$ cat src/rtl/axil_pkg.sv
// Shared constants and types for the single-outstanding AXI4-Lite command initiator.
package axil_pkg;

   localparam int unsigned DEF_ADDR_W = 6;
   localparam int unsigned DEF_DATA_W = 32;

   localparam logic [1:0] OKAY   = 2'b00;
   localparam logic [1:0] SLVERR = 2'b10;

   typedef enum logic [2:0] {
      IDLE,
      WADDR,
      WRESP,
      RADDR,
      RDATA,
      RSP
   } axilState_t;

   typedef struct packed {
      logic                    write;
      logic [DEF_ADDR_W-1:0]   addr;
      logic [DEF_DATA_W-1:0]   wdata;
      logic [DEF_DATA_W/8-1:0] wstrb;
   } axilCmd_t;

endpackage

$ cat src/rtl/axil_wd_timer.sv
// Saturating watchdog for axil_master_cmd; instantiated only when AXIL_MASTER_TIMEOUT_EN is defined.
// expired_c fires combinationally during the TIMEOUT_CYC-th enabled cycle since the last clear.
module axil_wd_timer #(
   parameter int unsigned TIMEOUT_CYC = 1024
) (
   input  logic clock,
   input  logic reset,
   input  logic clear,
   input  logic enable,
   output logic expired_c
);

   localparam int unsigned CNT_W = $clog2(TIMEOUT_CYC + 1);

   logic [CNT_W-1:0] count;

   always_ff @(posedge clock) begin
      if (reset || clear) begin
         count <= '0;
      end else if (enable && (count != CNT_W'(TIMEOUT_CYC))) begin
         count <= count + CNT_W'(1);
      end
   end

   assign expired_c = enable && (count == CNT_W'(TIMEOUT_CYC - 1));

endmodule

$ cat src/rtl/axil_master_cmd.sv
// Single-outstanding AXI4-Lite initiator driven by a valid/ready register-command stream.
// Define AXIL_MASTER_TIMEOUT_EN to add a watchdog that answers SLVERR after TIMEOUT_CYC stalled cycles.
module axil_master_cmd
   import axil_pkg::*;
#(
   parameter int unsigned ADDR_W      = DEF_ADDR_W,
   parameter int unsigned DATA_W      = DEF_DATA_W,
   parameter int unsigned TIMEOUT_CYC = 1024
) (
   input  logic                clock,
   input  logic                reset,

   input  logic                io_cmd_valid,
   output logic                io_cmd_ready,
   input  logic                io_cmd_write,
   input  logic [ADDR_W-1:0]   io_cmd_addr,
   input  logic [DATA_W-1:0]   io_cmd_wdata,
   input  logic [DATA_W/8-1:0] io_cmd_wstrb,

   output logic                io_rsp_valid,
   input  logic                io_rsp_ready,
   output logic [DATA_W-1:0]   io_rsp_rdata,
   output logic [1:0]          io_rsp_resp,
   output logic                io_rsp_write,

   output logic [ADDR_W-1:0]   io_axiLite_awaddr,
   output logic [2:0]          io_axiLite_awprot,
   output logic                io_axiLite_awvalid,
   input  logic                io_axiLite_awready,
   output logic [DATA_W-1:0]   io_axiLite_wdata,
   output logic [DATA_W/8-1:0] io_axiLite_wstrb,
   output logic                io_axiLite_wvalid,
   input  logic                io_axiLite_wready,
   input  logic [1:0]          io_axiLite_bresp,
   input  logic                io_axiLite_bvalid,
   output logic                io_axiLite_bready,
   output logic [ADDR_W-1:0]   io_axiLite_araddr,
   output logic [2:0]          io_axiLite_arprot,
   output logic                io_axiLite_arvalid,
   input  logic                io_axiLite_arready,
   input  logic [DATA_W-1:0]   io_axiLite_rdata,
   input  logic [1:0]          io_axiLite_rresp,
   input  logic                io_axiLite_rvalid,
   output logic                io_axiLite_rready
);

   localparam int unsigned STRB_W = DATA_W / 8;

   if (TIMEOUT_CYC < 2) begin : gBadTimeout
      $error("TIMEOUT_CYC must be at least 2");
   end

   axilState_t state, stateNext;
   logic awDone, awDoneNext, wDone, wDoneNext;
   logic cmdFire, awFire, wFire, bFire, arFire, rFire, timeoutHit;

   logic              cmdWrite;
   logic [ADDR_W-1:0] cmdAddr;
   logic [DATA_W-1:0] cmdWdata;
   logic [STRB_W-1:0] cmdWstrb;
   logic [DATA_W-1:0] rspRdata;
   logic [1:0]        rspResp;

   assign cmdFire = io_cmd_valid && io_cmd_ready;
   assign awFire  = io_axiLite_awvalid && io_axiLite_awready;
   assign wFire   = io_axiLite_wvalid && io_axiLite_wready;
   assign bFire   = io_axiLite_bvalid && io_axiLite_bready;
   assign arFire  = io_axiLite_arvalid && io_axiLite_arready;
   assign rFire   = io_axiLite_rvalid && io_axiLite_rready;

`ifdef AXIL_MASTER_TIMEOUT_EN
   localparam logic LATE_DRAIN = 1'b1;
   logic timerEnable;

   assign timerEnable = (state == WADDR) || (state == WRESP) ||
                        (state == RADDR) || (state == RDATA);

   axil_wd_timer #(
      .TIMEOUT_CYC (TIMEOUT_CYC)
   ) uWdTimer (
      .clock     (clock),
      .reset     (reset),
      .clear     (stateNext != state),
      .enable    (timerEnable),
      .expired_c (timeoutHit)
   );
`else
   localparam logic LATE_DRAIN = 1'b0;
   assign timeoutHit = 1'b0;
`endif

   // Next-state and AW/W completion tracking
   always_comb begin
      stateNext  = state;
      awDoneNext = awDone;
      wDoneNext  = wDone;
      unique case (state)
         IDLE: begin
            if (cmdFire) begin
               stateNext  = io_cmd_write ? WADDR : RADDR;
               awDoneNext = 1'b0;
               wDoneNext  = 1'b0;
            end
         end
         WADDR: begin
            if (awFire) awDoneNext = 1'b1;
            if (wFire)  wDoneNext  = 1'b1;
            if (awDoneNext && wDoneNext) stateNext = WRESP;
         end
         WRESP:   if (bFire)        stateNext = RSP;
         RADDR:   if (arFire)       stateNext = RDATA;
         RDATA:   if (rFire)        stateNext = RSP;
         RSP:     if (io_rsp_ready) stateNext = IDLE;
         default: stateNext = IDLE;
      endcase
      if (timeoutHit) stateNext = RSP;
   end

   // State, captured command/response and registered handshake outputs
   always_ff @(posedge clock) begin
      if (reset) begin
         state              <= IDLE;
         awDone             <= 1'b0;
         wDone              <= 1'b0;
         cmdWrite           <= 1'b0;
         cmdAddr            <= '0;
         cmdWdata           <= '0;
         cmdWstrb           <= '0;
         rspRdata           <= '0;
         rspResp            <= OKAY;
         io_cmd_ready       <= 1'b1;
         io_rsp_valid       <= 1'b0;
         io_axiLite_awvalid <= 1'b0;
         io_axiLite_wvalid  <= 1'b0;
         io_axiLite_bready  <= 1'b0;
         io_axiLite_arvalid <= 1'b0;
         io_axiLite_rready  <= 1'b0;
      end else begin
         state  <= stateNext;
         awDone <= awDoneNext;
         wDone  <= wDoneNext;
         if (cmdFire) begin
            cmdWrite <= io_cmd_write;
            cmdAddr  <= io_cmd_addr;
            cmdWdata <= io_cmd_wdata;
            cmdWstrb <= io_cmd_wstrb;
         end
         // A genuine slave response in the same cycle as the watchdog wins
         if (timeoutHit) begin
            rspResp  <= SLVERR;
            rspRdata <= '0;
         end
         if ((state == WRESP) && bFire) begin
            rspResp  <= io_axiLite_bresp;
            rspRdata <= '0;
         end
         if ((state == RDATA) && rFire) begin
            rspResp  <= io_axiLite_rresp;
            rspRdata <= io_axiLite_rdata;
         end
         io_cmd_ready       <= (stateNext == IDLE);
         io_rsp_valid       <= (stateNext == RSP);
         io_axiLite_awvalid <= (stateNext == WADDR) && !awDoneNext;
         io_axiLite_wvalid  <= (stateNext == WADDR) && !wDoneNext;
         io_axiLite_bready  <= (stateNext == WRESP) || (LATE_DRAIN && (stateNext == IDLE));
         io_axiLite_arvalid <= (stateNext == RADDR);
         io_axiLite_rready  <= (stateNext == RDATA) || (LATE_DRAIN && (stateNext == IDLE));
      end
   end

   assign io_axiLite_awaddr = cmdAddr;
   assign io_axiLite_awprot = 3'b000;
   assign io_axiLite_wdata  = cmdWdata;
   assign io_axiLite_wstrb  = cmdWstrb;
   assign io_axiLite_araddr = cmdAddr;
   assign io_axiLite_arprot = 3'b000;

   assign io_rsp_rdata = rspRdata;
   assign io_rsp_resp  = rspResp;
   assign io_rsp_write = cmdWrite;

endmodule

$ cat config.mk
export PLATFORM = ihp-sg13g2
export DESIGN_NAME = axil_master_cmd
export DESIGN_NICKNAME = d
export VERILOG_FILES = /design/src/rtl/axil_pkg.sv /design/src/rtl/axil_wd_timer.sv /design/src/rtl/axil_master_cmd.sv
export SDC_FILE = /design/constraint.sdc
export NUM_CORES = 1
export LEC_CHECK = 0
export BUFFER_PORTS_ARGS = -buffer_cell sg13g2_buf_2
export CAP_MARGIN = 25
export CORE_ASPECT_RATIO = 1.2
export CORE_MARGIN = 22
export CORE_UTILIZATION = 39
export CTS_BUF_LIST = sg13g2_buf_4 sg13g2_buf_8
export DETAILED_ROUTE_END_ITERATION = 8
export HOLD_SLACK_MARGIN = 0.02
export PLACE_DENSITY_LB_ADDON = 0.1
export SETUP_SLACK_MARGIN = 0.15
export SLEW_MARGIN = 20
export SYNTH_ARGS = -nofsm -noshare
export SYNTH_HDL_FRONTEND = slang
export SYNTH_SLANG_ARGS = --single-unit
$ cat constraint.sdc
create_clock -name clock -period 2.55 [get_ports clock]
set_input_delay 0.1275 -clock clock [delete_from_list [all_inputs] [get_ports clock]]
set_output_delay 0.1275 -clock clock [all_outputs]
set_load 0.005 [all_outputs]
# Word-level counts from Yosys, hierarchy flattened
# Index checks and enable logic that the tools add are counted.
dict set report totals {
  elab_cells 62
  inputBits 88
  out_inout_bits 96
  memories 0
  mem_bits_rw 0
  latch_bits 0
  ff_bits 89
  romBits 0
}
dict set report op_classes {
  mux 20
  addsub 0
  bitwise 0
  shift 0
  multipliers 0
  magnitude_cmp 0
  reduce_logical 16
  eq_ne 10
  div 0
}
# operator count
set op_table {}
lappend op_table {{$mux 32} 2}
lappend op_table {{$mux 3} 6}
lappend op_table {{$pmux 3 s6} 1}
lappend op_table {{$eq 3x2->1 const B} 4}
lappend op_table {{$eq 3x3->1 const B} 4}
lappend op_table {{$logic_and 1x1->1} 11}
lappend op_table {{$eq 3x1->1 const B} 2}
lappend op_table {{$logic_not 3->1} 2}
lappend op_table {{$mux 1} 6}
lappend op_table {{$mux 2} 3}
lappend op_table {{$pmux 1 s2} 2}
lappend op_table {{$logic_not 1->1} 2}
lappend op_table {{$reduce_bool 2->1} 1}

# Logic depth before layout (Yosys ltp)
# Gate-level depths: netlist (run 1).
dict set report depth {
  ltp_word 8
  mapped_depth 7
  depth_no_buf 5
}

# Worst setup path before layout (run 1)
# Ideal clock, no wire load.
dict set report synth_path {
  path_kind {register -> register}
  startpoint {register state[1]}
  endpoint {register io_axiLite_awvalid}
  t_arrival_ns 0.816
  required_ns 2.411
  path_buffers 1
  path_stages_with_launch 7
  setup_slack_ns 1.595
  path_cell_list {dfrbpq_1 -> or2_1 -> buf_8 -> nor3_2 -> a221oi_1 -> nand2_2 -> nor4_1}
}
dict set report synth_via {
  elab_chain_len 4
  elab_cells_between_ends 17
  classes_between {eq/ne: 6; mux: 8; reduce/logical: 3}
}
# element line
set synth_lines {}
lappend synth_lines {{start: declaration} axil_master_cmd.sv:53} ;# axilState_t state, stateNext;
lappend synth_lines {{start signal: assignment} axil_master_cmd.sv:139} ;# state <= stateNext;
lappend synth_lines {{$eq 3x3->1, or another cell as far along} axil_master_cmd.sv:97} ;# unique case (state)
lappend synth_lines {{$pmux 3 s6 / $pmux 1 s2 (equally long branches)} axil_master_cmd.sv:97}
lappend synth_lines {{$eq 3x1->1 / $logic_not 1->1 (equally long branches)} axil_master_cmd.sv:163} ;# io_axiLite_awvalid <= (stateNext == WADDR) && !awDoneNext;
lappend synth_lines {{$logic_and 1x1->1 *} axil_master_cmd.sv:163}
lappend synth_lines {{end signal: assignment} axil_master_cmd.sv:163}
lappend synth_lines {{end: declaration} axil_master_cmd.sv:28} ;# output logic io_axiLite_awvalid,
# Mark *: on every way between the ends. The rest lies on a longest branch, timed or not.
# A chain may end at the register's enable or synchronous reset.

# Final worst setup path (run 1)
dict set report layout_path {
  startpoint {register state[1]}
  endpoint {register rspRdata[30] (netlist: io_rsp_rdata[30])}
}
dict set report layout_via {
  elab_chain_len 3
  elab_cells_between_ends 6
  classes_between {eq/ne: 2; mux: 1; reduce/logical: 3}
}
# element line
set layout_lines {}
lappend layout_lines {{$eq 3x3->1 / $eq 3x2->1 (equally long branches)} {axil_master_cmd.sv:157, axil_master_cmd.sv:153}}
lappend layout_lines {{$logic_and 1x1->1 (on tied branches)} {axil_master_cmd.sv:157, axil_master_cmd.sv:153}}
lappend layout_lines {{$mux 32 / $reduce_bool 2->1 (equally long branches)} -}
lappend layout_lines {{end signal: assignment} axil_master_cmd.sv:159} ;# rspRdata <= io_axiLite_rdata;
lappend layout_lines {{end: declaration} axil_master_cmd.sv:61} ;# logic [DATA_W-1:0] rspRdata;
# Parallel ways exist; a longest one is shown, timed or not.

==> flow_summary.ini, run 1 <==
[global_routing]
grt_pass1_wl_um = 24900
grtUsageTotal_pct = 7.20
grt_max_degree = 17
grt-ovfl-total = 0
grt_pass1_vias = 3538
antenna_found_initial = 0

[critical_path]
worstRegToRegCells = 7
r2r-end = io_rsp_rdata[30]
max_stage_delay_ns = 0.32
worstSetupPathType = reg2reg
timing.critical_path.cells = nand2b_1 > nor3_1 > nor2_2 > buf_1 > buf_1 > a22oi_1 > nor2_1
critPathLaunchType = flop
cpMostUsedCell = buf_1
cp_num_buf_inv = 2
worstPathArrival_ns = 1.51
crit_fanout = 8
crit_required_ns = 2.66
crit_path_end = io_rsp_rdata[30]
cp_num_cells = 7
r2r_setup_slack_ns = 1.15
r2r-start = state[1]
critPathCaptureType = flop
path_delay_family = simple AND/OR/NAND/NOR gates
cp_slowest_cell = nor3_1
crit_start = state[1]

[floorplan]
fp.dieH_um = 190
die_w_um = 166
rows = 38
start_util_pct = 39.9
dieArea_um2 = 31600
core_area_um2 = 17400
tap_cells = 0
pin_count = 184

[detailed_routing]
drtIter0Drc = 163
drt_pass1_iterations = 4
ant_nets = 0
metal4WireLength_um = 271
drt_wl_total_um = 16700
wl_metal2_um = 9390
routedWlPerCell_um = 24.6
drc_errors = 0
vias = 3307
dr_wl_metal3_um = 7020
via_per_inst = 4.88

[synthesis]
yosys_warnings = 1
synth_seq_area_share_pct = 62.7
synth_xor_area_share_pct = 0
syn_inst = 388
synth-simple-area-share_pct = 18.3
synth_compound_area_share_pct = 12.7
synth_mux_area_share_pct = 0.574
synth_flop_cell = dfrbpq_1
ys_types = 28
synth_comb_area_leader = simple AND/OR/NAND/NOR gates
synth_area_per_cell_um2 = 17.9
ys_ff_latch = 89
syn_area_um2 = 6960

[clock_tree]
cts_setup_buffers = 0
cts_tree = done
clock_sinks = 89
clk_latency_ns = 0.23
clk_path_buf_depth = 2
numCtsBuffers = 17
cts_root_buffer = buf_8
cts_max_level = 4
path_clk_slew_ns = 0.03
hold_buffers = 0
ctsResizeCount = 0

[layout]
design_area_um2 = 9560
diodes = 0
nNetsFinal = 760
syn_to_final_growth_pct = 37.4
layout.cells.most_common_list = 177 x buf_2, 90 x nand2_1, 89 x dfrbpq_1, 89 x tiehi, 49 x a21oi_1
drive_above_1_share_pct = 30.3
mostFrequentLayoutCell = buf_2

[timing]
rsz0062_at_grt = false
min_period_ns = 1.40
drv_slew = 0
finalSetupViolations = 0
tns_ns = 0
drv_fanout = 1
fin_ws_ns = 1.15
tightest_slew_ns = 0.384
fin_worst_skew_ns = 0.00243
hold_viol_final = 0
hold_slack_ns = 0.0674
relSlewSlack_pct = 84.7
fin_crit_sh_pct = 55.1
fmax_mhz = 712

[power]
power_frac_clock_pct = 26.9
pwr-share-seq_pct = 64.3
combPwrFrac_pct = 8.8
intPower_mw = 2.60
power_density_nw_per_um2 = 327
p_switching_mw = 0.526
leakagePower_nw = 534
ir_drop_mv = 5.08
switching_share_pct = 16.8

[hold_path]
hold_path.class = in2reg

[placed_design]
dpl_cell_area_um2 = 9120
detailed_place_hpwl_um = 14100
place_ws_ns = 1.15
port_buffers = 177
gp_congestion = 0.565

[flow_run]
cap_violations = 0

[run_status]
status = finished with violations
violations = fanout limit
-- how the worst min path moves through the flow --
stage / from / end / slack (ns) / cells after the start
floorplan: io_cmd_addr[0] / io_axiLite_araddr[0] / 0.23 / 2
global placement: io_axiLite_wstrb[3] / io_axiLite_wstrb[3] / 0.28 / 2
detailed placement: io_axiLite_wdata[26] / io_axiLite_wdata[26] / 0.29 / 2
CTS: io_cmd_wdata[22] / io_axiLite_wdata[22] / 0.05 / 3
global route: io_cmd_wdata[5] / io_axiLite_wdata[5] / 0.05 / 3
finish: io_cmd_wdata[22] / io_axiLite_wdata[22] / 0.07 / 3
-- sequential cells by signal, indices dropped and copies added (netlist names), 2 cells and up --
signal             count
io_rsp_rdata          32
io_axiLite_araddr      6
io_axiLite_wstrb       4
io_rsp_resp            2
state                  3
io_axiLite_wdata      32
-- routing by layer --
metal / global-route usage [%] / vias to the layer above / part of all wire, %
Metal2: 18.7 / 1438 / 56
Metal4: 0 / 0 / 1.6
Metal1: - / 1836 / -
Metal3: 11.0 / 33 / 42
Metal5: 0 / - / 0
-- final cells by class --
cell class              instances  area (um^2)
clock buffers                  17          401
clock inverters                 7         38.1
fillers                      1019         7880
inverters                       2         10.9
multi-input cells             254         2200
flip-flops and latches         89         4360
tie cells                      95          689
repair buffers                213         1870
-- synthesized netlist by cell type (3+ instances only) --
| cell | count | area [um^2] |
|---|---|---|
| nor3_1 | 6 | 54.4 |
| dfrbpq_1 | 89 | 4360 |
| buf_1 | 32 | 232 |
| nor4_1 | 3 | 32.7 |
| buf_2 | 4 | 36.3 |
| o21ai_1 | 5 | 45.4 |
| nand2b_1 | 3 | 27.2 |
| and2_1 | 5 | 45.4 |
| a21oi_1 | 49 | 445 |
| buf_8 | 4 | 94.3 |
| nand2_1 | 90 | 653 |
| nor2b_1 | 4 | 36.3 |
| a22oi_1 | 32 | 347 |
| nor2_1 | 41 | 298 |
-- logic make-up after synthesis --
group                  after synthesis
and+or+nand+nor                    163
AOI/OAI and AO/OA                   89
DFF                                 89
buffers and inverters               43
muxes                                2
other                                2
-- metrics by stage --
stage	instances	utilization (%)	total power, mW
floorplan	481	-	2.17
CTS	677	54.8	3.16
global route	677	54.8	3.25
global placement	653	52.3	2.30
detailed placement	653	52.3	2.31
finish	677	54.8	3.12
-- power groups by stage --
stage	combinational [mW]	sequential, mW	clock (mW)
6_report	0.276	2.01	0.840
5_1_grt	0.314	2.01	0.920
4_1_cts	0.281	2.01	0.869
3_5_place_dp	0.280	2.03	0
3_3_place_gp	0.279	2.02	0
2_1_floorplan	0.144	2.02	0
-- worst register-to-register path, stage by stage, from the launching register on --
cell      delay [ns]
dfrbpq_1        0.20
nand2b_1        0.11
nor3_1          0.32
nor2_2          0.15
buf_1           0.16
buf_1           0.17
a22oi_1         0.13
nor2_1          0.05
(Power assumes the default switching activity.)
==> run 2: changes to the inputs <==
--- a/config.mk
+++ b/config.mk
@@ -5,6 +5,7 @@
 export SDC_FILE = /design/constraint.sdc
 export NUM_CORES = 1
 export LEC_CHECK = 0
+export ABC_AREA = 1
 export BUFFER_PORTS_ARGS = -buffer_cell sg13g2_buf_2
 export CAP_MARGIN = 25
 export CORE_ASPECT_RATIO = 1.2
==> constraint.sdc (replaced) <==
create_clock -name clock -period 1.42 [get_ports clock]
set_input_delay 0.071 -clock clock [delete_from_list [all_inputs] [get_ports clock]]
set_output_delay 0.071 -clock clock [all_outputs]
set_load 0.005 [all_outputs]
==> run 2 against run 1 <==
Compared with the run above:
- the flow still finishes with violations (fanout limit)
- worst setup slack got worse by 0.87 ns
- count of clock-buffer cells in the layout unchanged
- critical path depth is the same
- via count grew 2.2%
- cell count up 4.1%
- power is 99% higher
- clock power rose by 81%
- clock skew up 0.0015 ns
- sequential cell count unchanged
- non-clock buffer count grew 15
- synthesized cell count up 2.3%
- critical endpoint is now io_axiLite_wdata[7]
- largest power group unchanged
- highest routed layer unchanged
==> flow_summary.ini, run 2 <==
[clock_tree]
cts_max_level = 4
clk_path_buf_depth = 2
numCtsBuffers = 17
cts_tree = done
clk_latency_ns = 0.23
cts_root_buffer = buf_8
path_clk_slew_ns = 0.03
clock_sinks = 89
ctsResizeCount = 0

[run_status]
violations = fanout limit
status = finished with violations

[timing]
fin_crit_sh_pct = 80.8
rsz0062_at_grt = false
hold_slack_ns = 0.0363
fmax_mhz = 871
drv_fanout = 1
finalSetupViolations = 0
hold_viol_final = 0
fin_worst_skew_ns = 0.00398
tightest_slew_ns = 0.255
tns_ns = 0
min_period_ns = 1.15
relSlewSlack_pct = 89.8
drv_slew = 0

[synthesis]
synthTopCellsByCount = 89 x dfrbpq_1, 54 x inv_1, 47 x o21ai_1
synth_flop_cell = dfrbpq_1
synth_comb_area_leader = compound AO/OA/AOI/OAI gates
synth_top_area_cell = dfrbpq_1
syn_inst = 397
synth-simple-area-share_pct = 10.1
synthTopCellsByArea = dfrbpq_1 62%, o21ai_1 6.1%, a21oi_1 5.8%
synth_seq_area_share_pct = 62.1
ys_types = 22
yosysTopAreaCellShare_pct = 62.1
synth_area_per_cell_um2 = 17.7
syn_area_um2 = 7020
synth_mux_area_share_pct = 0
synth_xor_area_share_pct = 0
ys_ff_latch = 89
yosys_warnings = 1
synth_compound_area_share_pct = 17.0
yosysMostFrequentCell = dfrbpq_1

[global_routing]
grt_max_degree = 17
grtUsageTotal_pct = 7.24
globalRoutemetal3Util_pct = 11.8
use_metal2_pct = 17.9
busiest_layer = Metal2
grt-ovfl-total = 0
grt_pass1_wl_um = 25200
antenna_found_initial = 0
metal4_usage_pct = 0
grt_pass1_vias = 3610

[layout]
mostFrequentLayoutCell = buf_2
utilization_pct = 55.4
layout.cells.most_common_list = 178 x buf_2, 89 x dfrbpq_1, 89 x tiehi
syn_to_final_growth_pct = 38.6
drive_above_1_share_pct = 28.7
design_area_um2 = 9740
diodes = 0
nNetsFinal = 788
fillCellCount = 1041

[detailed_routing]
drtIter0Drc = 115
drt_wl_total_um = 16800
drc_errors = 0
drt_pass1_iterations = 4
routedWlPerCell_um = 23.8
via_per_inst = 4.79
vias = 3379
ant_nets = 0

[critical_path]
r2r_setup_slack_ns = 0.27
crit_start = io_cmd_ready
crit_path_end = io_axiLite_wdata[7]
r2r-end = io_axiLite_wdata[7]
cp_num_buf_inv = 4
max_stage_delay_ns = 0.19
critPathCaptureType = flop
worstPathArrival_ns = 1.25
cpMostUsedCell = buf_1
worstSetupPathType = reg2reg
crit_required_ns = 1.52
cp_slowest_cell = buf_1
worstRegToRegCells = 7
path_delay_family = buffers and inverters
cp_num_cells = 7
critPathLaunchType = flop
crit_fanout = 8
r2r-start = io_cmd_ready
timing.critical_path.cells = nand2_1 > buf_1 > buf_1 > buf_4 > buf_1 > o21ai_1 > a21oi_1

[placed_design]
port_buffers = 177
detailed_place_hpwl_um = 14000
gp_congestion = 0.581
dpl_cell_area_um2 = 9170

[floorplan]
core_area_um2 = 17600
pin_count = 184
die_w_um = 167
fp.dieH_um = 191
rows = 38
dieArea_um2 = 31800
start_util_pct = 39.9
tap_cells = 0

[flow_run]
cap_violations = 0

[hold_path]
hold_path.class = in2reg
worstHoldPathCells = 3
hp-start = io_axiLite_rdata[18]

[power]
total_power_mw = 6.21
power_density_nw_per_um2 = 637
ir_drop_mv = 31.3
leakagePower_nw = 533
-- run 2: cell count changes in the layout (fill, tap and decap cells not counted), moves of 5 or more --
cell	change
o21ai_1	+42
dlygate4sd3_1	+6
inv_1	+52
nor2_1	+5
buf_1	+6
nand2_1	-73
-- run 2: logic make-up (layout without fill, tap and decap cells) --
kind of cell           after synthesis  in the layout
AO/OA/AOI/OAI                      125            125
other                                2             95
AND/OR/NAND/NOR                     89             89
buffers and inverters               92            307
flip-flops                          89             89
-- run 2: worst min-delay path by stage --
stage,endpoint,slack [ns]
floorplan,state[2],0.13
global placement,io_rsp_resp[1],0.22
detailed placement,io_rsp_rdata[31],0.24
CTS,io_rsp_rdata[16],0.02
global route,io_rsp_rdata[18],0.02
finish,io_rsp_rdata[18],0.04
-- run 2: metrics by stage --
stage | std cells | setup WS, ns
after floorplan | 490 | 0.423
after global placement | 672 | 0.226
after detailed placement | 672 | 0.143
after CTS | 700 | 0.260
after global routing | 705 | 0.151
final | 705 | 0.273
-- run 2: report_power, final --
group	switching, mW	total (mW)	internal [mW]
clock network	0.634	1.52	0.886
registers	0.0942	3.85	3.76
logic	0.460	0.831	0.370
total	1.19	6.21	5.02
-- run 2: worst min-delay path: stages --
cell and delay [ns]:
buf_2 0.06, a22oi_1 0.07, nor2_1 0.03
-- run 2: repair_timing --
item / 4_1_cts / 5_1_grt
setup buffers: 3 / 0
hold endpoints to repair: 2 / 5
hold buffers: 1 / 5
endpoints found under the setup margin: 3 / 0
-- run 2: cell type report --
type | count | area [um^2] | share of cell area [%]
Multi-Input combinational cell | 214 | 1900 | 19.5
Inverter | 55 | 301 | 3.09
Clock inverter | 7 | 38.1 | 0.391
Sequential cell | 89 | 4360 | 44.8
Clock buffer | 17 | 401 | 4.12
Tie cell | 95 | 689 | 7.08
Timing Repair Buffer | 228 | 2050 | 21.0
-- run 2: layer usage --
metal	part of all wire [%]	wire length [um]
Metal5	0	0
Metal3	47	7820
Metal2	53	8900
Metal4	0.35	59
